File: config.mk
export PLATFORM = asap7
export DESIGN_NAME = axis_packet_arbiter_flat
export DESIGN_NICKNAME = d
export VERILOG_FILES = /design/src/rtl/axis_packet_arbiter_if.sv /design/src/rtl/axis_packet_arbiter.sv /design/src/flat_wrapper.sv
export SDC_FILE = /design/constraint.sdc
export NUM_CORES = 1
export LEC_CHECK = 0
export ABC_CLOCK_PERIOD_IN_PS = 298
export BUFFER_PORTS_ARGS = -buffer_cell BUFx2_ASAP7_75t_R
export CAP_MARGIN = 20
export CORE_MARGIN = 1
export CORE_UTILIZATION = 42
export CORNER = TC
export DETAILED_ROUTE_END_ITERATION = 10
export HOLD_SLACK_MARGIN = 6.0
export PLACE_DENSITY = 0.83
export SYNTH_ARGS = -nofsm -noshare
export SYNTH_HDL_FRONTEND = slang
export SYNTH_SLANG_ARGS = --single-unit
File: constraint.sdc
# times in ps, capacitances in fF
create_clock -name ACLK -period 298 [get_ports ACLK]
set_clock_uncertainty 15 [all_clocks]
set_input_delay 59.6 -clock ACLK [delete_from_list [all_inputs] [get_ports ACLK]]
set_output_delay 59.6 -clock ACLK [all_outputs]
set_load 1 [all_outputs]
File: src/rtl/axis_packet_arbiter_if.sv
// axis_packet_arbiter_if: stream bundle for the packet arbiter.
// Carries the M requester lanes, the shared output stream and the grant flag.
// master = arbiter side (drives s_tready and the m_* output stream),
// slave  = environment side (drives the requester lanes and m_tready).
interface axis_packet_arbiter_if #(
    parameter int N = 4,
    parameter int M = 4,
    parameter int I = 2
);
    logic [M-1:0]       s_tvalid;
    logic [M-1:0]       s_tready;
    logic [M*8*N-1:0]   s_tdata;
    logic [M-1:0]       s_tlast;
    logic               m_tvalid;
    logic               m_tready;
    logic [8*N-1:0]     m_tdata;
    logic               m_tlast;
    logic [I-1:0]       m_tid;
    logic               grant_active;

    modport master (
        input  s_tvalid, s_tdata, s_tlast, m_tready,
        output s_tready, m_tvalid, m_tdata, m_tlast, m_tid, grant_active
    );

    modport slave (
        output s_tvalid, s_tdata, s_tlast, m_tready,
        input  s_tready, m_tvalid, m_tdata, m_tlast, m_tid, grant_active
    );
endinterface

File: src/rtl/axis_packet_arbiter.sv
// axis_packet_arbiter: per-packet round-robin arbiter sharing one AXI4-Stream
// output between M requesters. A grant is held from arbitration until the TLAST
// beat of that packet is accepted; m_tid carries the granted lane index.
// Optional: define AXIS_PACKET_ARBITER_REGSLICE_EN to put a 2-entry skid slice
// on the output (registered outputs, 1-cycle latency, full throughput).
module axis_packet_arbiter #(
    parameter int N = 4,
    parameter int M = 4,
    parameter int I = 2
) (
    input logic                   ACLK,
    input logic                   ARESETn,
    axis_packet_arbiter_if.master bus
);
    localparam int DW = 8 * N;

    typedef enum logic {IDLE = 1'b0, BUSY = 1'b1} state_t;

    state_t         state_q, state_d;
    logic [I-1:0]   grant_q, grant_d;
    logic [I-1:0]   rr_ptr_q, rr_ptr_d;
    logic [I-1:0]   ptr_after_grant;
    logic [I-1:0]   req_idx;
    logic           req_found;
    logic [M-1:0]   rot;
    logic [M-1:0]   lane_sel;
    logic           busy;
    logic           g_valid;
    logic           g_last;
    logic [DW-1:0]  g_data;
    logic           eop;

    assign busy             = (state_q == BUSY);
    assign bus.grant_active = busy;
    assign ptr_after_grant  = (int'(grant_q) == M - 1) ? '0 : grant_q + 1'b1;

    // Decode the held grant into a lane select and mux that lane's stream fields.
    always_comb begin
        lane_sel = '0;
        g_valid  = 1'b0;
        g_last   = 1'b0;
        g_data   = '0;
        for (int k = 0; k < M; k++) begin
            if (grant_q == I'(k)) begin
                lane_sel[k] = 1'b1;
                g_valid     = bus.s_tvalid[k];
                g_last      = bus.s_tlast[k];
                g_data      = bus.s_tdata[k*DW +: DW];
            end
        end
    end

    // Rotate requests so bit 0 is rr_ptr, then take the lowest set bit.
    always_comb begin
        rot       = M'({bus.s_tvalid, bus.s_tvalid} >> rr_ptr_q);
        req_found = 1'b0;
        req_idx   = '0;
        for (int k = M - 1; k >= 0; k--) begin
            if (rot[k]) begin
                req_found = 1'b1;
                req_idx   = (int'(rr_ptr_q) + k >= M) ? I'(int'(rr_ptr_q) + k - M)
                                                      : I'(int'(rr_ptr_q) + k);
            end
        end
    end

    // Arbitration state: held grant, round-robin pointer, IDLE/BUSY.
    always_ff @(posedge ACLK or negedge ARESETn) begin
        if (!ARESETn) begin
            state_q  <= IDLE;
            grant_q  <= '0;
            rr_ptr_q <= '0;
        end else begin
            state_q  <= state_d;
            grant_q  <= grant_d;
            rr_ptr_q <= rr_ptr_d;
        end
    end

    // Next state: grant in IDLE, release on the accepted TLAST beat.
    always_comb begin
        state_d  = state_q;
        grant_d  = grant_q;
        rr_ptr_d = rr_ptr_q;
        case (state_q)
            IDLE: begin
                if (req_found) begin
                    grant_d = req_idx;
                    state_d = BUSY;
                end
            end
            BUSY: begin
                if (eop) begin
                    rr_ptr_d = ptr_after_grant;
                    state_d  = IDLE;
                end
            end
            default: state_d = IDLE;
        endcase
    end

`ifdef AXIS_PACKET_ARBITER_REGSLICE_EN
    typedef struct packed {
        logic [I-1:0]  tid;
        logic          last;
        logic [DW-1:0] data;
    } beat_t;

    beat_t       ent_q [2];
    beat_t       in_beat;
    logic [1:0]  cnt_q;
    logic        room;
    logic        push;
    logic        pop;

    assign in_beat = '{tid: grant_q, last: g_last, data: g_data};
    assign room    = (cnt_q != 2'd2);
    assign push    = busy & g_valid & room;
    assign pop     = (cnt_q != 2'd0) & bus.m_tready;
    // Packet ends when the TLAST beat enters the slice, not when it leaves.
    assign eop     = push & g_last;

    assign bus.s_tready = lane_sel & {M{busy & room}};
    assign bus.m_tvalid = (cnt_q != 2'd0);
    assign bus.m_tdata  = ent_q[0].data;
    assign bus.m_tlast  = ent_q[0].last;
    assign bus.m_tid    = ent_q[0].tid;

    // Two-entry skid FIFO; entry 0 is the head driving the output.
    always_ff @(posedge ACLK or negedge ARESETn) begin
        if (!ARESETn) begin
            ent_q[0] <= '0;
            ent_q[1] <= '0;
            cnt_q    <= 2'd0;
        end else begin
            case ({push, pop})
                2'b10: begin
                    if (cnt_q == 2'd0) ent_q[0] <= in_beat;
                    else               ent_q[1] <= in_beat;
                    cnt_q <= cnt_q + 2'd1;
                end
                2'b01: begin
                    ent_q[0] <= ent_q[1];
                    cnt_q    <= cnt_q - 2'd1;
                end
                2'b11: begin
                    if (cnt_q == 2'd1) begin
                        ent_q[0] <= in_beat;
                    end else begin
                        ent_q[0] <= ent_q[1];
                        ent_q[1] <= in_beat;
                    end
                end
                default: ;
            endcase
        end
    end
`else
    // Straight combinational path from the granted lane; zero latency.
    assign bus.s_tready = lane_sel & {M{busy & bus.m_tready}};
    assign bus.m_tvalid = busy & g_valid;
    assign bus.m_tdata  = busy ? g_data : '0;
    assign bus.m_tlast  = busy & g_last;
    assign bus.m_tid    = busy ? grant_q : '0;
    assign eop          = busy & g_valid & bus.m_tready & g_last;
`endif

endmodule

File: src/flat_wrapper.sv
// flat-port wrapper written by rule: the top's interface ports become plain ports
module axis_packet_arbiter_flat 
#(
    parameter int N = 4,
    parameter int M = 4,
    parameter int I = 2
)
  (ACLK, ARESETn, bus_s_tvalid, bus_s_tdata, bus_s_tlast, bus_m_tready, bus_s_tready, bus_m_tvalid, bus_m_tdata, bus_m_tlast, bus_m_tid, bus_grant_active);
  axis_packet_arbiter_if #(.N(N), .M(M), .I(I)) bus_i ();
  input logic ACLK;
  input logic ARESETn;
  input wire logic [$bits(bus_i.s_tvalid)-1:0] bus_s_tvalid;
  input wire logic [$bits(bus_i.s_tdata)-1:0] bus_s_tdata;
  input wire logic [$bits(bus_i.s_tlast)-1:0] bus_s_tlast;
  input wire logic [$bits(bus_i.m_tready)-1:0] bus_m_tready;
  output wire logic [$bits(bus_i.s_tready)-1:0] bus_s_tready;
  output wire logic [$bits(bus_i.m_tvalid)-1:0] bus_m_tvalid;
  output wire logic [$bits(bus_i.m_tdata)-1:0] bus_m_tdata;
  output wire logic [$bits(bus_i.m_tlast)-1:0] bus_m_tlast;
  output wire logic [$bits(bus_i.m_tid)-1:0] bus_m_tid;
  output wire logic [$bits(bus_i.grant_active)-1:0] bus_grant_active;
  assign bus_i.s_tvalid = bus_s_tvalid;
  assign bus_i.s_tdata = bus_s_tdata;
  assign bus_i.s_tlast = bus_s_tlast;
  assign bus_i.m_tready = bus_m_tready;
  assign bus_s_tready = bus_i.s_tready;
  assign bus_m_tvalid = bus_i.m_tvalid;
  assign bus_m_tdata = bus_i.m_tdata;
  assign bus_m_tlast = bus_i.m_tlast;
  assign bus_m_tid = bus_i.m_tid;
  assign bus_grant_active = bus_i.grant_active;
  axis_packet_arbiter #(.N(N), .M(M), .I(I)) u_core (.ACLK(ACLK), .ARESETn(ARESETn), .bus(bus_i));
endmodule
File: asap7_excerpts/config.mk
# From asap7/config.mk (excerpt)
# A value set with ?= is a default, which the design's own settings replace.
export DONT_USE_CELLS          = *x1p*_ASAP7* *xp*_ASAP7*
export DONT_USE_CELLS          += SDF* ICG*
export IO_PLACER_H             ?= M4
export IO_PLACER_V             ?= M5
export MIN_ROUTING_LAYER       ?= M2
export MIN_CLK_ROUTING_LAYER   ?= M4
export MAX_ROUTING_LAYER       ?= M7
File: asap7_excerpts/tech.lef
# From asap7/lef/asap7_tech_1x_201209.lef (excerpt)
LAYER M2
  TYPE ROUTING ;
  DIRECTION HORIZONTAL ;
  WIDTH 0.018 ;
  PITCH 0.045 0.036 ;
END M2
LAYER M3
  TYPE ROUTING ;
  DIRECTION VERTICAL ;
  PITCH 0.036 ;
  WIDTH 0.018 ;
END M3
LAYER M4
  TYPE ROUTING ;
  DIRECTION HORIZONTAL ;
  PITCH 0.048 ;
  WIDTH 0.024 ;
END M4
LAYER M5
  TYPE ROUTING ;
  DIRECTION VERTICAL ;
  PITCH 0.048 ;
  WIDTH 0.024 ;
END M5
LAYER M6
  TYPE ROUTING ;
  DIRECTION HORIZONTAL ;
  PITCH 0.064 ;
  WIDTH 0.032 ;
END M6
LAYER M7
  TYPE ROUTING ;
  DIRECTION VERTICAL ;
  PITCH 0.064 ;
  WIDTH 0.032 ;
  TYPE ROUTING ;
  DIRECTION VERTICAL ;
END M7
# From asap7/lef/asap7sc7p5t_28_R_1x_220121a.lef (excerpt)
SITE asap7sc7p5t
  CLASS CORE ;
  SIZE 0.054 BY 0.270 ;
END asap7sc7p5t
File: asap7_excerpts/setRC.tcl
# From asap7/setRC.tcl (excerpt)
# kohm/um and fF/um, for estimates until the routed wires are extracted.
set_layer_rc -layer M2 -resistance 4.62311E-02 -capacitance 1.84542E-01
set_layer_rc -layer M3 -resistance 3.63251E-02 -capacitance 1.53955E-01
set_layer_rc -layer M4 -resistance 2.03083E-02 -capacitance 1.89434E-01
set_layer_rc -layer M5 -resistance 1.93005E-02 -capacitance 1.71593E-01
set_layer_rc -layer M6 -resistance 1.18619E-02 -capacitance 1.76146E-01
set_layer_rc -layer M7 -resistance 1.25311E-02 -capacitance 1.47030E-01
set_wire_rc -signal -resistance 3.23151E-02 -capacitance 1.73323E-01
set_wire_rc -clock -resistance 5.13971E-02 -capacitance 1.44549E-01
File: asap7_excerpts/cells.lib
/* Excerpt of the cell library that the flow read, with its values unchanged. It holds, for a
   selection of cell families, the type with the most instances after synthesis of run 1. It also
   covers part of the worst setup path after synthesis of run 1. Some of that path's arcs have their
   delay table, in full. Further tables are examples, with their first few index points only. Units
   and nominal conditions, the same in each file, are given once. Other cells, attributes and tables
   are omitted. */
/* asap7/lib/NLDM/asap7sc7p5t_AO_RVT_TT_nldm_211120.lib.gz */
library (asap7sc7p5t_AO_RVT_TT_nldm_211120) {
  delay_model : table_lookup;
  capacitive_load_unit (1,ff);
  leakage_power_unit : "1pW";
  time_unit : "1ps";
  voltage_unit : "1V";
  input_threshold_pct_fall : 50;
  input_threshold_pct_rise : 50;
  nom_temperature : 25;
  nom_voltage : 0.7;
  output_threshold_pct_fall : 50;
  output_threshold_pct_rise : 50;
  slew_lower_threshold_pct_fall : 10;
  slew_lower_threshold_pct_rise : 10;
  slew_upper_threshold_pct_fall : 90;
  slew_upper_threshold_pct_rise : 90;
  operating_conditions (PVT_0P7V_25C) {
    process : 1;
    temperature : 25;
    voltage : 0.7;
  }
  cell (AO21x1_ASAP7_75t_R) {
    area : 0.08748;
    leakage_power () {
      value : 121.333;
    }
    pin (Y) {
      direction : output;
      function : "(A1 * A2) + (B)";
    }
    pin (A1) {
      direction : input;
      capacitance : 0.556025;
    }
    pin (A2) {
      direction : input;
      capacitance : 0.57002;
    }
    pin (B) {
      direction : input;
      capacitance : 0.570737;
    }
  }
}
/* asap7/lib/NLDM/asap7sc7p5t_INVBUF_RVT_TT_nldm_220122.lib.gz */
library (asap7sc7p5t_INVBUF_RVT_TT_nldm_211120) {
  lu_table_template (delay_template_7x7_x1) {
    variable_1 : input_net_transition;
    variable_2 : total_output_net_capacitance;
  }
  cell (BUFx6f_ASAP7_75t_R) {
    area : 0.1458;
    pin (Y) {
      direction : output;
      function : "A";
      timing () {
        related_pin : "A";
        timing_sense : positive_unate;
        timing_type : combinational;
        cell_fall (delay_template_7x7_x1) {
          index_1 ("5, 10, 20, 40, 80, 160, 320");
          index_2 ("2.88, 5.76, 11.52, 23.04, 46.08, 92.16, 184.32");
          values ( \
            "15.8558, 18.1043, 21.8641, 28.5753, 41.4033, 66.7055, 117.228", \
            "17.6858, 19.9362, 23.7036, 30.4251, 43.2495, 68.5685, 119.083", \
            "21.2604, 23.4789, 27.2467, 33.9522, 46.7578, 72.028, 122.543", \
            "27.2737, 29.6023, 33.501, 40.2615, 53.0502, 78.4474, 128.971", \
            "35.5785, 38.1133, 42.1747, 49.1103, 61.9839, 87.2891, 137.748", \
            "46.8189, 49.6562, 54.0969, 61.3466, 74.2953, 99.6163, 150.213", \
            "62.2754, 65.5446, 70.569, 78.3292, 91.6669, 116.761, 167" \
          );
        }
      }
    }
    pin (A) {
      direction : input;
      capacitance : 1.20287;
    }
  }
  cell (INVx1_ASAP7_75t_R) {
    area : 0.04374;
    leakage_power () {
      value : 51.1588;
    }
    pin (Y) {
      direction : output;
      function : "!A";
    }
    pin (A) {
      direction : input;
      capacitance : 0.619928;
    }
  }
}
/* asap7/lib/NLDM/asap7sc7p5t_OA_RVT_TT_nldm_211120.lib.gz */
library (asap7sc7p5t_OA_RVT_TT_nldm_211120) {
  power_lut_template (power_template_7x7_x1) {
    variable_1 : input_transition_time;
    variable_2 : total_output_net_capacitance;
  }
  cell (OA211x2_ASAP7_75t_R) {
    area : 0.11664;
    leakage_power () {
      value : 158.446;
    }
    pin (Y) {
      direction : output;
      function : "(A1 * B * C) + (A2 * B * C)";
      internal_power () {
        related_pin : "C";
        when : "(!A1 * A2 * B)";
        rise_power (power_template_7x7_x1) {
          index_1 ("5, 10, 20");
          index_2 ("1.44, 2.88, 5.76");
          values ( \
            "0.182451, 0.188444, 0.196101", \
            "0.18054, 0.186668, 0.194851", \
            "0.179179, 0.184837, 0.192528" \
          );
        }
      }
    }
    pin (A1) {
      direction : input;
      capacitance : 0.488092;
    }
    pin (A2) {
      direction : input;
      capacitance : 0.516908;
    }
    pin (B) {
      direction : input;
      capacitance : 0.393812;
    }
    pin (C) {
      direction : input;
      capacitance : 0.404454;
    }
  }
}
/* asap7/lib/NLDM/asap7sc7p5t_SIMPLE_RVT_TT_nldm_211120.lib.gz */
library (asap7sc7p5t_SIMPLE_RVT_TT_nldm_211120) {
  lu_table_template (delay_template_7x7_x1) {
    variable_1 : input_net_transition;
    variable_2 : total_output_net_capacitance;
  }
  cell (AND2x2_ASAP7_75t_R) {
    area : 0.08748;
    leakage_power () {
      value : 149.786;
    }
    pin (Y) {
      direction : output;
      function : "(A * B)";
    }
    pin (A) {
      direction : input;
      capacitance : 0.483326;
    }
    pin (B) {
      direction : input;
      capacitance : 0.526322;
    }
  }
  cell (NAND2x1_ASAP7_75t_R) {
    area : 0.08748;
    leakage_power () {
      value : 91.2355;
    }
    pin (Y) {
      direction : output;
      function : "(!A) + (!B)";
      timing () {
        related_pin : "A";
        timing_sense : negative_unate;
        timing_type : combinational;
        cell_rise (delay_template_7x7_x1) {
          index_1 ("5, 10, 20, 40, 80, 160, 320");
          index_2 ("0.72, 1.44, 2.88, 5.76, 11.52, 23.04, 46.08");
          values ( \
            "10.3771, 13.3413, 19.1228, 30.5845, 53.379, 98.8811, 189.833", \
            "12.0925, 15.154, 20.9162, 32.3863, 55.2153, 100.62, 191.583", \
            "15.7507, 18.7545, 24.5881, 36.0576, 58.8838, 104.254, 195.214", \
            "21.3315, 25.3203, 32.1452, 43.7216, 66.2966, 111.945, 202.613", \
            "29.1912, 34.8475, 43.9521, 58.3469, 81.6269, 126.7, 217.199", \
            "40.4332, 48.1528, 60.5689, 80.4883, 110.823, 157.212, 247.532", \
            "57.4361, 67.6185, 84.5849, 111.54, 153.242, 214.379, 309.309" \
          );
        }
      }
    }
    pin (A) {
      direction : input;
      capacitance : 0.990183;
    }
    pin (B) {
      direction : input;
      capacitance : 0.990331;
    }
  }
}
; The excerpt's cells in the synthesized netlist of run 1
[synth_cells_by_type]
columns = cell_type, n, area_um2
row1 = INVx1, 72, 3.149
row2 = OA211x2, 66, 7.698
row3 = AND2x2, 37, 3.237
row4 = AO21x1, 37, 3.237
row5 = NAND2x1, 37, 3.237
row6 = BUFx6f, 2, 0.292
row7 = other types (18), 63, 7.319
row8 = total, 314, 28.169

; Cell delays on the worst setup path before layout of run 1
; No wires, ideal clock.
[synth_launch]
path_kind = reg-to-output
launch_clk_at_ps = 0.0
[synth_path_arcs]
columns = cell_type, arc, edge_in_out, in_slew_ps, load_cap_fF, arc_delay_ps
row1 = DFFASRHQNx1, CLK -> QN, rise -> fall, 0.0, 1.20, 54.5
row2 = BUFx6f, A -> Y, fall -> fall, 25.6, 4.78, 24.4
row3 = BUFx3, A -> Y, fall -> fall, 10.5, 5.75, 24.5
row4 = BUFx3, A -> Y, fall -> fall, 17.4, 9.54, 31.3
row5 = NAND2x1, A -> Y, fall -> rise, 25.7, 0.39, 15.9
row6 = OA211x2, B -> Y, rise -> rise, 14.7, 0.62, 26.9
row7 = INVx1, A -> Y, rise -> fall, 11.1, 0.39, 6.8
row8 = OA211x2, B -> Y, fall -> fall, 6.0, 1.00, 34.2
[synth_capture]
arrival_ps = 218.6
required_ps = 223.4
setup_slack_ps = 4.8

==> results of run 1 <==
## cell usage in the layout (no fill, tap or decap), types with 2 or more instances in the layout
| master | synthesis | final |
|---|---|---|
| AND2x2 | 37 | 37 |
| AND3x1 | 5 | 5 |
| AND4x1 | 3 | 3 |
| AO21x1 | 37 | 37 |
| AO221x1 | 2 | 2 |
| AOI21x1 | 3 | 3 |
| BUFx12f | 0 | 5 |
| BUFx2 | 25 | 175 |
| BUFx3 | 3 | 13 |
| BUFx4f | 0 | 2 |
| BUFx6f | 2 | 7 |
| DFFASRHQNx1 | 5 | 5 |
| INVx1 | 72 | 70 |
| INVx2 | 0 | 2 |
| NAND2x1 | 37 | 33 |
| NAND2x2 | 0 | 4 |
| NOR2x1 | 3 | 3 |
| OA211x2 | 66 | 66 |
| OAI21x1 | 2 | 2 |
| OR3x1 | 4 | 4 |
| TIEHIx1 | 1 | 5 |
## final timing paths
kind | start | endpoint | slack (ps) | depth (start not counted)
max | u_core.grant_q[0] | bus_m_tdata[10] | -43 | 7
min reg2reg | u_core.rr_ptr_q[0] | u_core.rr_ptr_q[0] | 66 | 1
min in group ACLK | bus_m_tready | u_core.bus.grant_active | 52 | 3
max in group asynchronous | ARESETn | u_core.bus.grant_active | 236 | 2
max reg2reg | u_core.grant_q[0] | u_core.bus.grant_active | -6 | 8
min | ARESETn | u_core.grant_q[0] | 17 | 2
## routing by layer
layer | up-vias | share of wire (%)
M1 | 1389 | -
M2 | 1709 | 31
M3 | 281 | 44
M4 | 108 | 15
M5 | 0 | 10
M6 | 0 | 0
M7 | - | 0
## logic make-up (layout without fill, tap and decap cells)
group	Yosys count	after routing	synth area share (%)
AOI/OAI and AO/OA	112	112	42.9
xor gates and xnor gates	1	1	0.569
buffers and inverters	102	276	19.6
DFF	5	5	6.73
other	1	5	0.155
and+or+nand+nor	93	93	30.0
## timing repair
action,4_1_cts,5_1_grt
cloned,6,1
hold buffers,1,0
setup endpoints to repair,39,40
pin swaps,2,4
setup buffers,2,0
endpoints found under the hold margin,5,0
gates resized for setup,27,10
## critical path: stages, from the launching register on
cell and delay [ps]:
DFFASRHQNx1 65, BUFx6f 32, BUFx12f 25, NAND2x1 14, OA211x2 27, INVx1 8, OA211x2 34, BUFx2 21
## flip-flops by register name, indices dropped and copies added, names as in the netlist
name,flops
u_core.bus.grant_active,1
u_core.grant_q,2
u_core.rr_ptr_q,2
## power by group
| part | total [W] | leakage [nW] | switching [W] | internal [W] |
|---|---|---|---|---|
| Combinational | 0.000850 | 36.9 | 0.000354 | 0.000496 |
| Clock | 0.0000219 | 0.273 | 0.00000846 | 0.0000134 |
| Sequential | 0.0000502 | 0.942 | 0.0000155 | 0.0000346 |
| Total | 0.000922 | 38.2 | 0.000378 | 0.000545 |
## area by class of cell
| cell class | count | area, um2 |
|---|---|---|
| clock buffer | 4 | 0.292 |
| inverter | 72 | 3.18 |
| tie | 5 | 0.219 |
| fill | 393 | 21.3 |
| multi-input combinational | 206 | 20.9 |
| sequential | 5 | 1.90 |
| tap | 60 | 1.75 |
| timing repair buffer | 200 | 16.4 |
## per-stage QoR
| step | cells | power [W] | utilization (%) |
|---|---|---|---|
| floorplan | 318 | 0.000627 | - |
| global placement | 538 | 0.000802 | 63.8 |
| detailed placement | 538 | 0.000811 | 63.8 |
| CTS | 551 | 0.000907 | 66.9 |
| global route | 552 | 0.000962 | 67.7 |
| finish | 552 | 0.000922 | 67.7 |
==> impl_metrics.json, run 1 <==
{
  "status": "complete, but fails checks",
  "ctsLongestPathBuffers": 2,
  "die_height_um": 10.2,
  "rsz0062_at_grt": "yes",
  "setup_viol": 39,
  "initial_core_util_pct": 42.6,
  "finalSetupTns_ps": -1322,
  "cts_buffers": 3,
  "tightest_slew_ps": 89.7,
  "place_congestion": 0.552,
  "placed_area_um2": 42.1,
  "via_per_inst": 6.32,
  "syn_inst": 314,
  "top_usage_layer": "M3",
  "grt_max_degree": 49,
  "power.leakage_nw": 38.2,
  "root_buffer": "BUFx2",
  "start_kind": "flip-flop",
  "yosysSeqAreaShare_pct": 6.73,
  "synth.avg_cell_area_um2": 0.0897,
  "finalNetCount": 632,
  "finalHoldViolations": 0,
  "rows": 30,
  "portBuffers": 179,
  "synth_cell_types": 24,
  "synth_top_area_share_pct": 27.3,
  "grt_pass1_wl_um": 1450,
  "synthArstFlopShare_pct": 100,
  "critical_path_class": "reg -> out",
  "m4_length_um": 143,
  "wire_per_inst_um": 1.77,
  "insertion_delay_ps": 36,
  "die_x_um": 10.2,
  "maxCapViolCount": 0,
  "critPathMaxFanout": 19,
  "whs_ps": 16.5,
  "wirelength_um": 979,
  "dieArea_um2": 104,
  "clkSlewWorstSetupHoldPaths_ps": 13,
  "firstDrtPassIters": 3,
  "yosysMostFrequentCell": "INVx1",
  "syn_to_final_growth_pct": 58.7,
  "failed_checks": "setup timing",
  "yosysWarnings": 1,
  "routed-wl-m3_um": 431,
  "slew_headroom_pct": 72.0,
  "layout-drive-gt1-share_pct": 64.6,
  "synth_common_cells": "72 x INVx1, 66 x OA211x2, 37 x AND2x2, 37 x AO21x1, 37 x NAND2x1",
  "htree_levels": 1,
  "dpl.hpwl_um": 727,
  "synth_top_area_cell": "OA211x2",
  "overflow": 0,
  "fin_crit_sh_pct": 114,
  "vdd_drop_max_mv": 5.96,
  "m4_usage_pct": 3.55,
  "p_per_area_mw_per_mm2": 20600,
  "vias": 3487,
  "synth_area_leaders": "OA211x2 27%, AND2x2 11%, AO21x1 11%",
  "end_kind": "primary output",
  "grt_pass1_vias": 3354,
  "maxSlewViolCount": 0,
  "drtIter0Drc": 68,
  "hold_class": "in -> async",
  "pre_cts_ws_ps": -11.0,
  "cts_tree": "built",
  "m2Wirelength_um": 301,
  "grt_use_total_pct": 10.8,
  "ys.flop_type": "DFFASRHQNx1",
  "coreArea_um2": 66.0,
  "cp.arrival_ps": 266,
  "final_area_um2": 44.7,
  "fin_ws_ps": -42.5,
  "synth-seq-cells": 5,
  "ios": 180,
  "gr-usage-m2_pct": 21.8,
  "required_ps": 223,
  "synth_area_um2": 28.2,
  "period_minus_slack_ps": 341,
  "grtUsagem3_pct": 21.9,
  "drc": 0,
  "max_freq_mhz": 2940,
  "clock_sinks": 5,
  "antenna_left": 0,
  "n_antenna_cell": 0
}
(Power assumes the default switching activity.)
==> run 2, diff against run 1 <==
- ABC_AREA: default -> 1
- CORE_UTILIZATION: 42 -> 40
- GPL_ROUTABILITY_DRIVEN: default -> 0
- PLACE_DENSITY: 0.83 -> 0.84
==> run 2 against run 1 <==
Compared with the run above:
- the flow still finishes with violations (setup timing)
- final cell count decreased by 16%
- area after synthesis decreased by 15%
- first-iteration DRC count increased by 15%
- sequential share of layout area increased by 0.27 points
- total power decreased by 7.1%
- global-route usage increased by 1.1 points
- largest cell class unchanged
==> impl_metrics.json, run 2 <==
{
  "period_minus_slack_ps": 326,
  "synth_area_um2": 24.0,
  "power.leakage_nw": 36.3,
  "clock_sinks": 5,
  "final_common_cell": "BUFx2",
  "ctsLongestPathBuffers": 2,
  "maxCapViolCount": 0,
  "fin_crit_sh_pct": 109,
  "nFillCells": 335,
  "crit_chain": "BUFx6f -> INVx5 -> NOR2x2 -> BUFx6f -> AO22x2 -> OA21x2 -> BUFx3",
  "failed_checks": "setup timing",
  "finalNetCount": 549,
  "required_ps": 223,
  "critPathMaxFanout": 8,
  "p_per_area_mw_per_mm2": 20400,
  "overflow": 0,
  "setup_viol": 35,
  "rsz0062_at_grt": "yes",
  "end_kind": "primary output",
  "cts_buffers": 3,
  "crit_buf_inv": 4,
  "vias": 3134,
  "drtIter0Drc": 78,
  "hold_class": "in -> async",
  "die_height_um": 9.74,
  "via_per_inst": 6.74,
  "fin_ws_ps": -28.1,
  "tightest_slew_ps": 52.1,
  "max_stage_delay_ps": 59,
  "final_area_um2": 42.0,
  "maxSlewViolCount": 0,
  "ios": 180,
  "firstDrtPassIters": 4,
  "synth_top_area_share_pct": 35.0,
  "final_cell_mix": "154 x BUFx2, 47 x AO22x1, 43 x BUFx3, 32 x OA21x2, 20 x NAND2x1",
  "coreArea_um2": 58.0,
  "cts_tree": "built",
  "yosysSeqAreaShare_pct": 7.90,
  "critical_path.top_delay_family": "buffers and inverters",
  "grt_max_degree": 31,
  "placed_area_um2": 39.2,
  "dpl.hpwl_um": 783,
  "grt_pass1_wl_um": 1480,
  "grt_pass1_vias": 3009,
  "rows": 28,
  "status": "complete, but fails checks",
  "yosysWarnings": 1,
  "synth_common_cells": "64 x AO22x1, 32 x OA21x2, 20 x NAND2x1",
  "synth_top_area_cell": "AO22x1",
  "finalSetupTns_ps": -876,
  "start_kind": "flip-flop",
  "path_common_cell": "BUFx6f",
  "insertion_delay_ps": 36,
  "synth_cell_types": 24,
  "wire_per_inst_um": 2.12,
  "final_util_pct": 72.5,
  "synth.avg_cell_area_um2": 0.114,
  "ys.flop_type": "DFFASRHQNx1",
  "finalHoldViolations": 0,
  "worst_path_max_delay_cell": "DFFASRHQNx1",
  "synthArstFlopShare_pct": 100,
  "slew_headroom_pct": 83.7,
  "wirelength_um": 984,
  "drc": 0,
  "vdd_drop_max_mv": 5.64,
  "clkSlewWorstSetupHoldPaths_ps": 12,
  "initial_core_util_pct": 41.4,
  "yosysMostFrequentCell": "AO22x1",
  "max_freq_mhz": 3070,
  "syn_inst": 210,
  "die_x_um": 9.74,
  "grt_use_total_pct": 11.9,
  "critical_path_class": "reg -> out",
  "synth_area_leaders": "AO22x1 35%, OA21x2 14%, OAI21x1 8.3%",
  "htree_levels": 1,
  "root_buffer": "BUFx2",
  "syn_to_final_growth_pct": 75.2,
  "n_antenna_cell": 0,
  "layout-drive-gt1-share_pct": 68.5,
  "dieArea_um2": 94.9,
  "synth-seq-cells": 5,
  "antenna_left": 0,
  "portBuffers": 179,
  "cp.arrival_ps": 252
}
## run 2: cell types whose count changed after synthesis, moves of 31 or more
cell | previous run | this run
AO22x1 | 0 | 64
INVx1 | 72 | 6
AND2x2 | 37 | 6
AO21x1 | 37 | 2
OA21x2 | 0 | 32
OA211x2 | 66 | 0
## run 2: timing repair
item                                   in CTS  in global routing
hold buffers                                1                  0
gates cloned                                2                  2
gates resized for setup                    56                  8
endpoints found under the hold margin       5                  0
setup buffers                               6                  3
setup endpoints to repair                  38                 37
pin swaps                                  17                  9
## run 2: where the power goes
group          leakage (nW)  switching (W)  internal [W]  total [W]
registers             0.865     0.00000489     0.0000323  0.0000372
clock network         0.273     0.00000790     0.0000134  0.0000213
logic                  35.2       0.000354      0.000444   0.000798
total                  36.3       0.000367      0.000489   0.000856
## run 2: final timing paths
| kind | cells past startpoint | from | slack (ps) | endpoint |
|---|---|---|---|---|
| max | 7 | u_core.grant_q[1] | -28 | bus_m_tdata[22] |
| min | 2 | ARESETn | 17 | u_core.rr_ptr_q[1] |
| max reg2reg | 10 | u_core.grant_q[1] | 19 | u_core.rr_ptr_q[1] |
| min reg2reg | 3 | u_core.grant_q[0] | 71 | u_core.rr_ptr_q[0] |
| max in group asynchronous | 2 | ARESETn | 236 | u_core.bus.grant_active |
| min in group ACLK | 3 | bus_m_tready | 54 | u_core.rr_ptr_q[0] |
## run 2: per-stage QoR
| stage | cells | power [W] | setup slack, ps | hold slack, ps |
|---|---|---|---|---|
| floorplan | 214 | 0.000520 | 1.30 | 23.4 |
| global placement | 447 | 0.000721 | 11.6 | 40.9 |
| detailed placement | 447 | 0.000729 | 10.7 | 40.7 |
| CTS | 460 | 0.000835 | -28.0 | 16.4 |
| global route | 465 | 0.000892 | -34.6 | 15.9 |
| finish | 465 | 0.000856 | -28.1 | 16.7 |
## run 2: final cells by class
cell class / count / area (um2) / share of cell area [%]
tap: 56 / 1.63 / 3.89
inverter: 12 / 0.744 / 1.77
sequential: 5 / 1.90 / 4.51
timing repair buffer: 210 / 17.3 / 41.1
multi-input combinational: 173 / 20.0 / 47.5
tie: 5 / 0.219 / 0.520
clock buffer: 4 / 0.292 / 0.694
## run 2: cells by family (layout without fill, tap and decap cells)
family	count (synthesis)	in the layout	share of synthesized area, %
buffers and inverters	31	226	9.91
xor gates and xnor gates	1	1	0.669
and+or+nand+nor	48	48	18.8
DFF	5	5	7.90
AOI/OAI and AO/OA	124	124	62.5
other	1	5	0.182
## run 2: routing by layer
| layer | global-route usage (%) | wire length [um] | part of all wire [%] |
|---|---|---|---|
| M7 | 0 | 0 | 0 |
| M3 | 22.6 | 418 | 42 |
| M4 | 4.60 | 140 | 14 |
| M5 | 6.86 | 99 | 10 |
| M6 | 0 | 0 | 0 |
| M2 | 24.3 | 325 | 33 |
==> run 3, diff against run 2 <==
- TNS_END_PERCENT: default -> 5
==> run 3 against run 2 <==
Compared with the run above:
- the run still ends with setup timing unresolved
- setup slack got worse by 1.1 ps
- utilization shrank 1.3 points
- count of clock-buffer cells in the layout unchanged
- total power decreased by 3.2%
- hold slack improved by 0.070 ps
- sequential power increased by 4%
- clock power is essentially flat
- sequential share of layout area is 0.081 points higher
- via count down 0.73%
- design area is 1.8% lower
- non-clock buffer count decreased by 6
- critical path type unchanged
- largest power group unchanged
==> impl_metrics.json, run 3 (same netlist as run 2, synthesis figures left out) <==
{
  "maxCapViolCount": 0,
  "grt_max_degree": 31,
  "firstDrtPassIters": 3,
  "coreArea_um2": 58.0,
  "swShare_pct": 43.4,
  "dpl.hpwl_um": 783,
  "cts_tree": "built",
  "power_frac_comb_pct": 92.8,
  "final_common_cell": "BUFx2",
  "crit_buf_inv": 4,
  "m4_length_um": 134,
  "dieArea_um2": 94.9,
  "finalHoldViolations": 0,
  "vias": 3111,
  "final_area_um2": 41.3,
  "grt_pass1_vias": 2949,
  "seqPwrFrac_pct": 4.7,
  "antenna_left": 0,
  "failed_checks": "setup timing",
  "drc": 0,
  "intPower_w": 0.000469,
  "grt_use_total_pct": 11.8,
  "worst_path_max_delay_cell": "DFFASRHQNx1",
  "p_clk_share_pct": 2.6,
  "r2r_slack_ps": 19,
  "hold_class": "in -> async",
  "via_per_inst": 6.78,
  "p_per_area_mw_per_mm2": 20100,
  "finalNetCount": 543,
  "fin_crit_sh_pct": 110,
  "m2Wirelength_um": 318,
  "p_switching_w": 0.000360,
  "critical_path.top_delay_family": "buffers and inverters",
  "layout-drive-gt1-share_pct": 68.0,
  "cp.arrival_ps": 253,
  "root_buffer": "BUFx2",
  "insertion_delay_ps": 36,
  "final_cell_mix": "157 x BUFx2, 47 x AO22x1, 37 x BUFx3, 32 x OA21x2, 20 x NAND2x1",
  "routed-wl-m3_um": 407,
  "tightest_slew_ps": 51.2,
  "wirelength_um": 958,
  "required_ps": 223,
  "fin_ws_ps": -29.2,
  "syn_to_final_growth_pct": 72.1,
  "vdd_drop_max_mv": 5.74,
  "placed_area_um2": 39.2,
  "path_common_cell": "BUFx6f",
  "max_stage_delay_ps": 59,
  "cts_buffers": 3,
  "drtIter0Drc": 78,
  "critical_path_class": "reg -> out",
  "clock_sinks": 5,
  "htree_levels": 1,
  "end_kind": "primary output",
  "die_height_um": 9.74,
  "clkSlewWorstSetupHoldPaths_ps": 12,
  "cp-startpoint": "u_core.grant_q[1]",
  "initial_core_util_pct": 41.4,
  "rr_startpoint": "u_core.grant_q[1]",
  "setup_viol": 35,
  "maxSlewViolCount": 0,
  "crit_chain": "BUFx6f -> INVx5 -> NOR2x2 -> BUFx6f -> AO22x2 -> OA21x2 -> BUFx3",
  "critPathMaxFanout": 8,
  "status": "complete, but fails checks",
  "start_kind": "flip-flop",
  "overflow": 0,
  "max_freq_mhz": 3060,
  "n_antenna_cell": 0,
  "pre_cts_ws_ps": 10.7,
  "die_x_um": 9.74,
  "slew_headroom_pct": 84.0,
  "wire_per_inst_um": 2.09,
  "grt_pass1_wl_um": 1470,
  "ios": 180,
  "period_minus_slack_ps": 327,
  "rsz0062_at_grt": "yes",
  "power.leakage_nw": 35.0,
  "ctsLongestPathBuffers": 2,
  "power_w": 0.000829,
  "portBuffers": 179,
  "rows": 28
}
[run 3: cell types whose count changed in the layout (fill, tap and decap cells not counted)]
cell    before  now
BUFx3       43   37
BUFx6f      15   12
BUFx2      154  157
[run 3: timing repair]
action,in CTS,in global routing
cloned,2,0
endpoints found under the hold margin,5,0
setup buffers,5,0
setup endpoints to repair,38,38
hold buffers,1,0
gates resized for setup,47,10
pin swaps,14,11
[run 3: layout make-up]
cell class | instances | area [um2]
well taps | 56 | 1.63
repair buffers | 204 | 16.5
clock buffers | 4 | 0.292
flip-flops and latches | 5 | 1.90
fillers | 330 | 16.7
multi-input cells | 173 | 20.0
inverters | 12 | 0.744
tie cells | 5 | 0.219
[run 3: worst register-to-register path: cells and delay by family (launching register included)]
family / cells / stage delay (ps)
buffers and inverters: 4 / 87
AOI/OAI and AO/OA: 3 / 44
DFF: 1 / 59
and+or+nand+nor: 3 / 55
[run 3: layer usage]
metal | vias up | global-route usage, % | part of all wire, %
M7 | - | 0 | 0
M6 | 0 | 0 | 0
M5 | 0 | 6.86 | 10
M4 | 101 | 4.60 | 14
M3 | 299 | 22.1 | 42
M2 | 1534 | 24.4 | 33
M1 | 1177 | - | -
[run 3: per-stage QoR]
step           TNS [ps]  hold WS [ps]  util [%]  instances
5_1_grt           -1116          15.9      71.2        459
2_1_floorplan         0          23.4         -        214
6_report           -875          16.8      71.2        459
3_5_place_dp          0          40.7      67.6        447
4_1_cts            -878          16.4      70.9        459
3_3_place_gp          0          40.9      67.6        447
[run 3: final timing paths]
| kind | endpoint | cells past startpoint |
|---|---|---|
| worst max-delay path | bus_m_tdata[22] | 7 |
| worst min-delay path | u_core.rr_ptr_q[1] | 2 |
| worst max register to register | u_core.rr_ptr_q[1] | 10 |
| worst min register to register | u_core.rr_ptr_q[0] | 3 |
| max in group asynchronous | u_core.bus.grant_active | 2 |
| min in group ACLK | u_core.rr_ptr_q[0] | 3 |
[run 3: power by group through the flow]
stage / Sequential [W] / Combinational (W) / Clock (W)
after floorplan: 0.0000475 / 0.000473 / 0
final: 0.0000388 / 0.000769 / 0.0000213
after CTS: 0.0000389 / 0.000762 / 0.0000216
after global placement: 0.0000390 / 0.000682 / 0
after global routing: 0.0000394 / 0.000802 / 0.0000225
after detailed placement: 0.0000392 / 0.000690 / 0
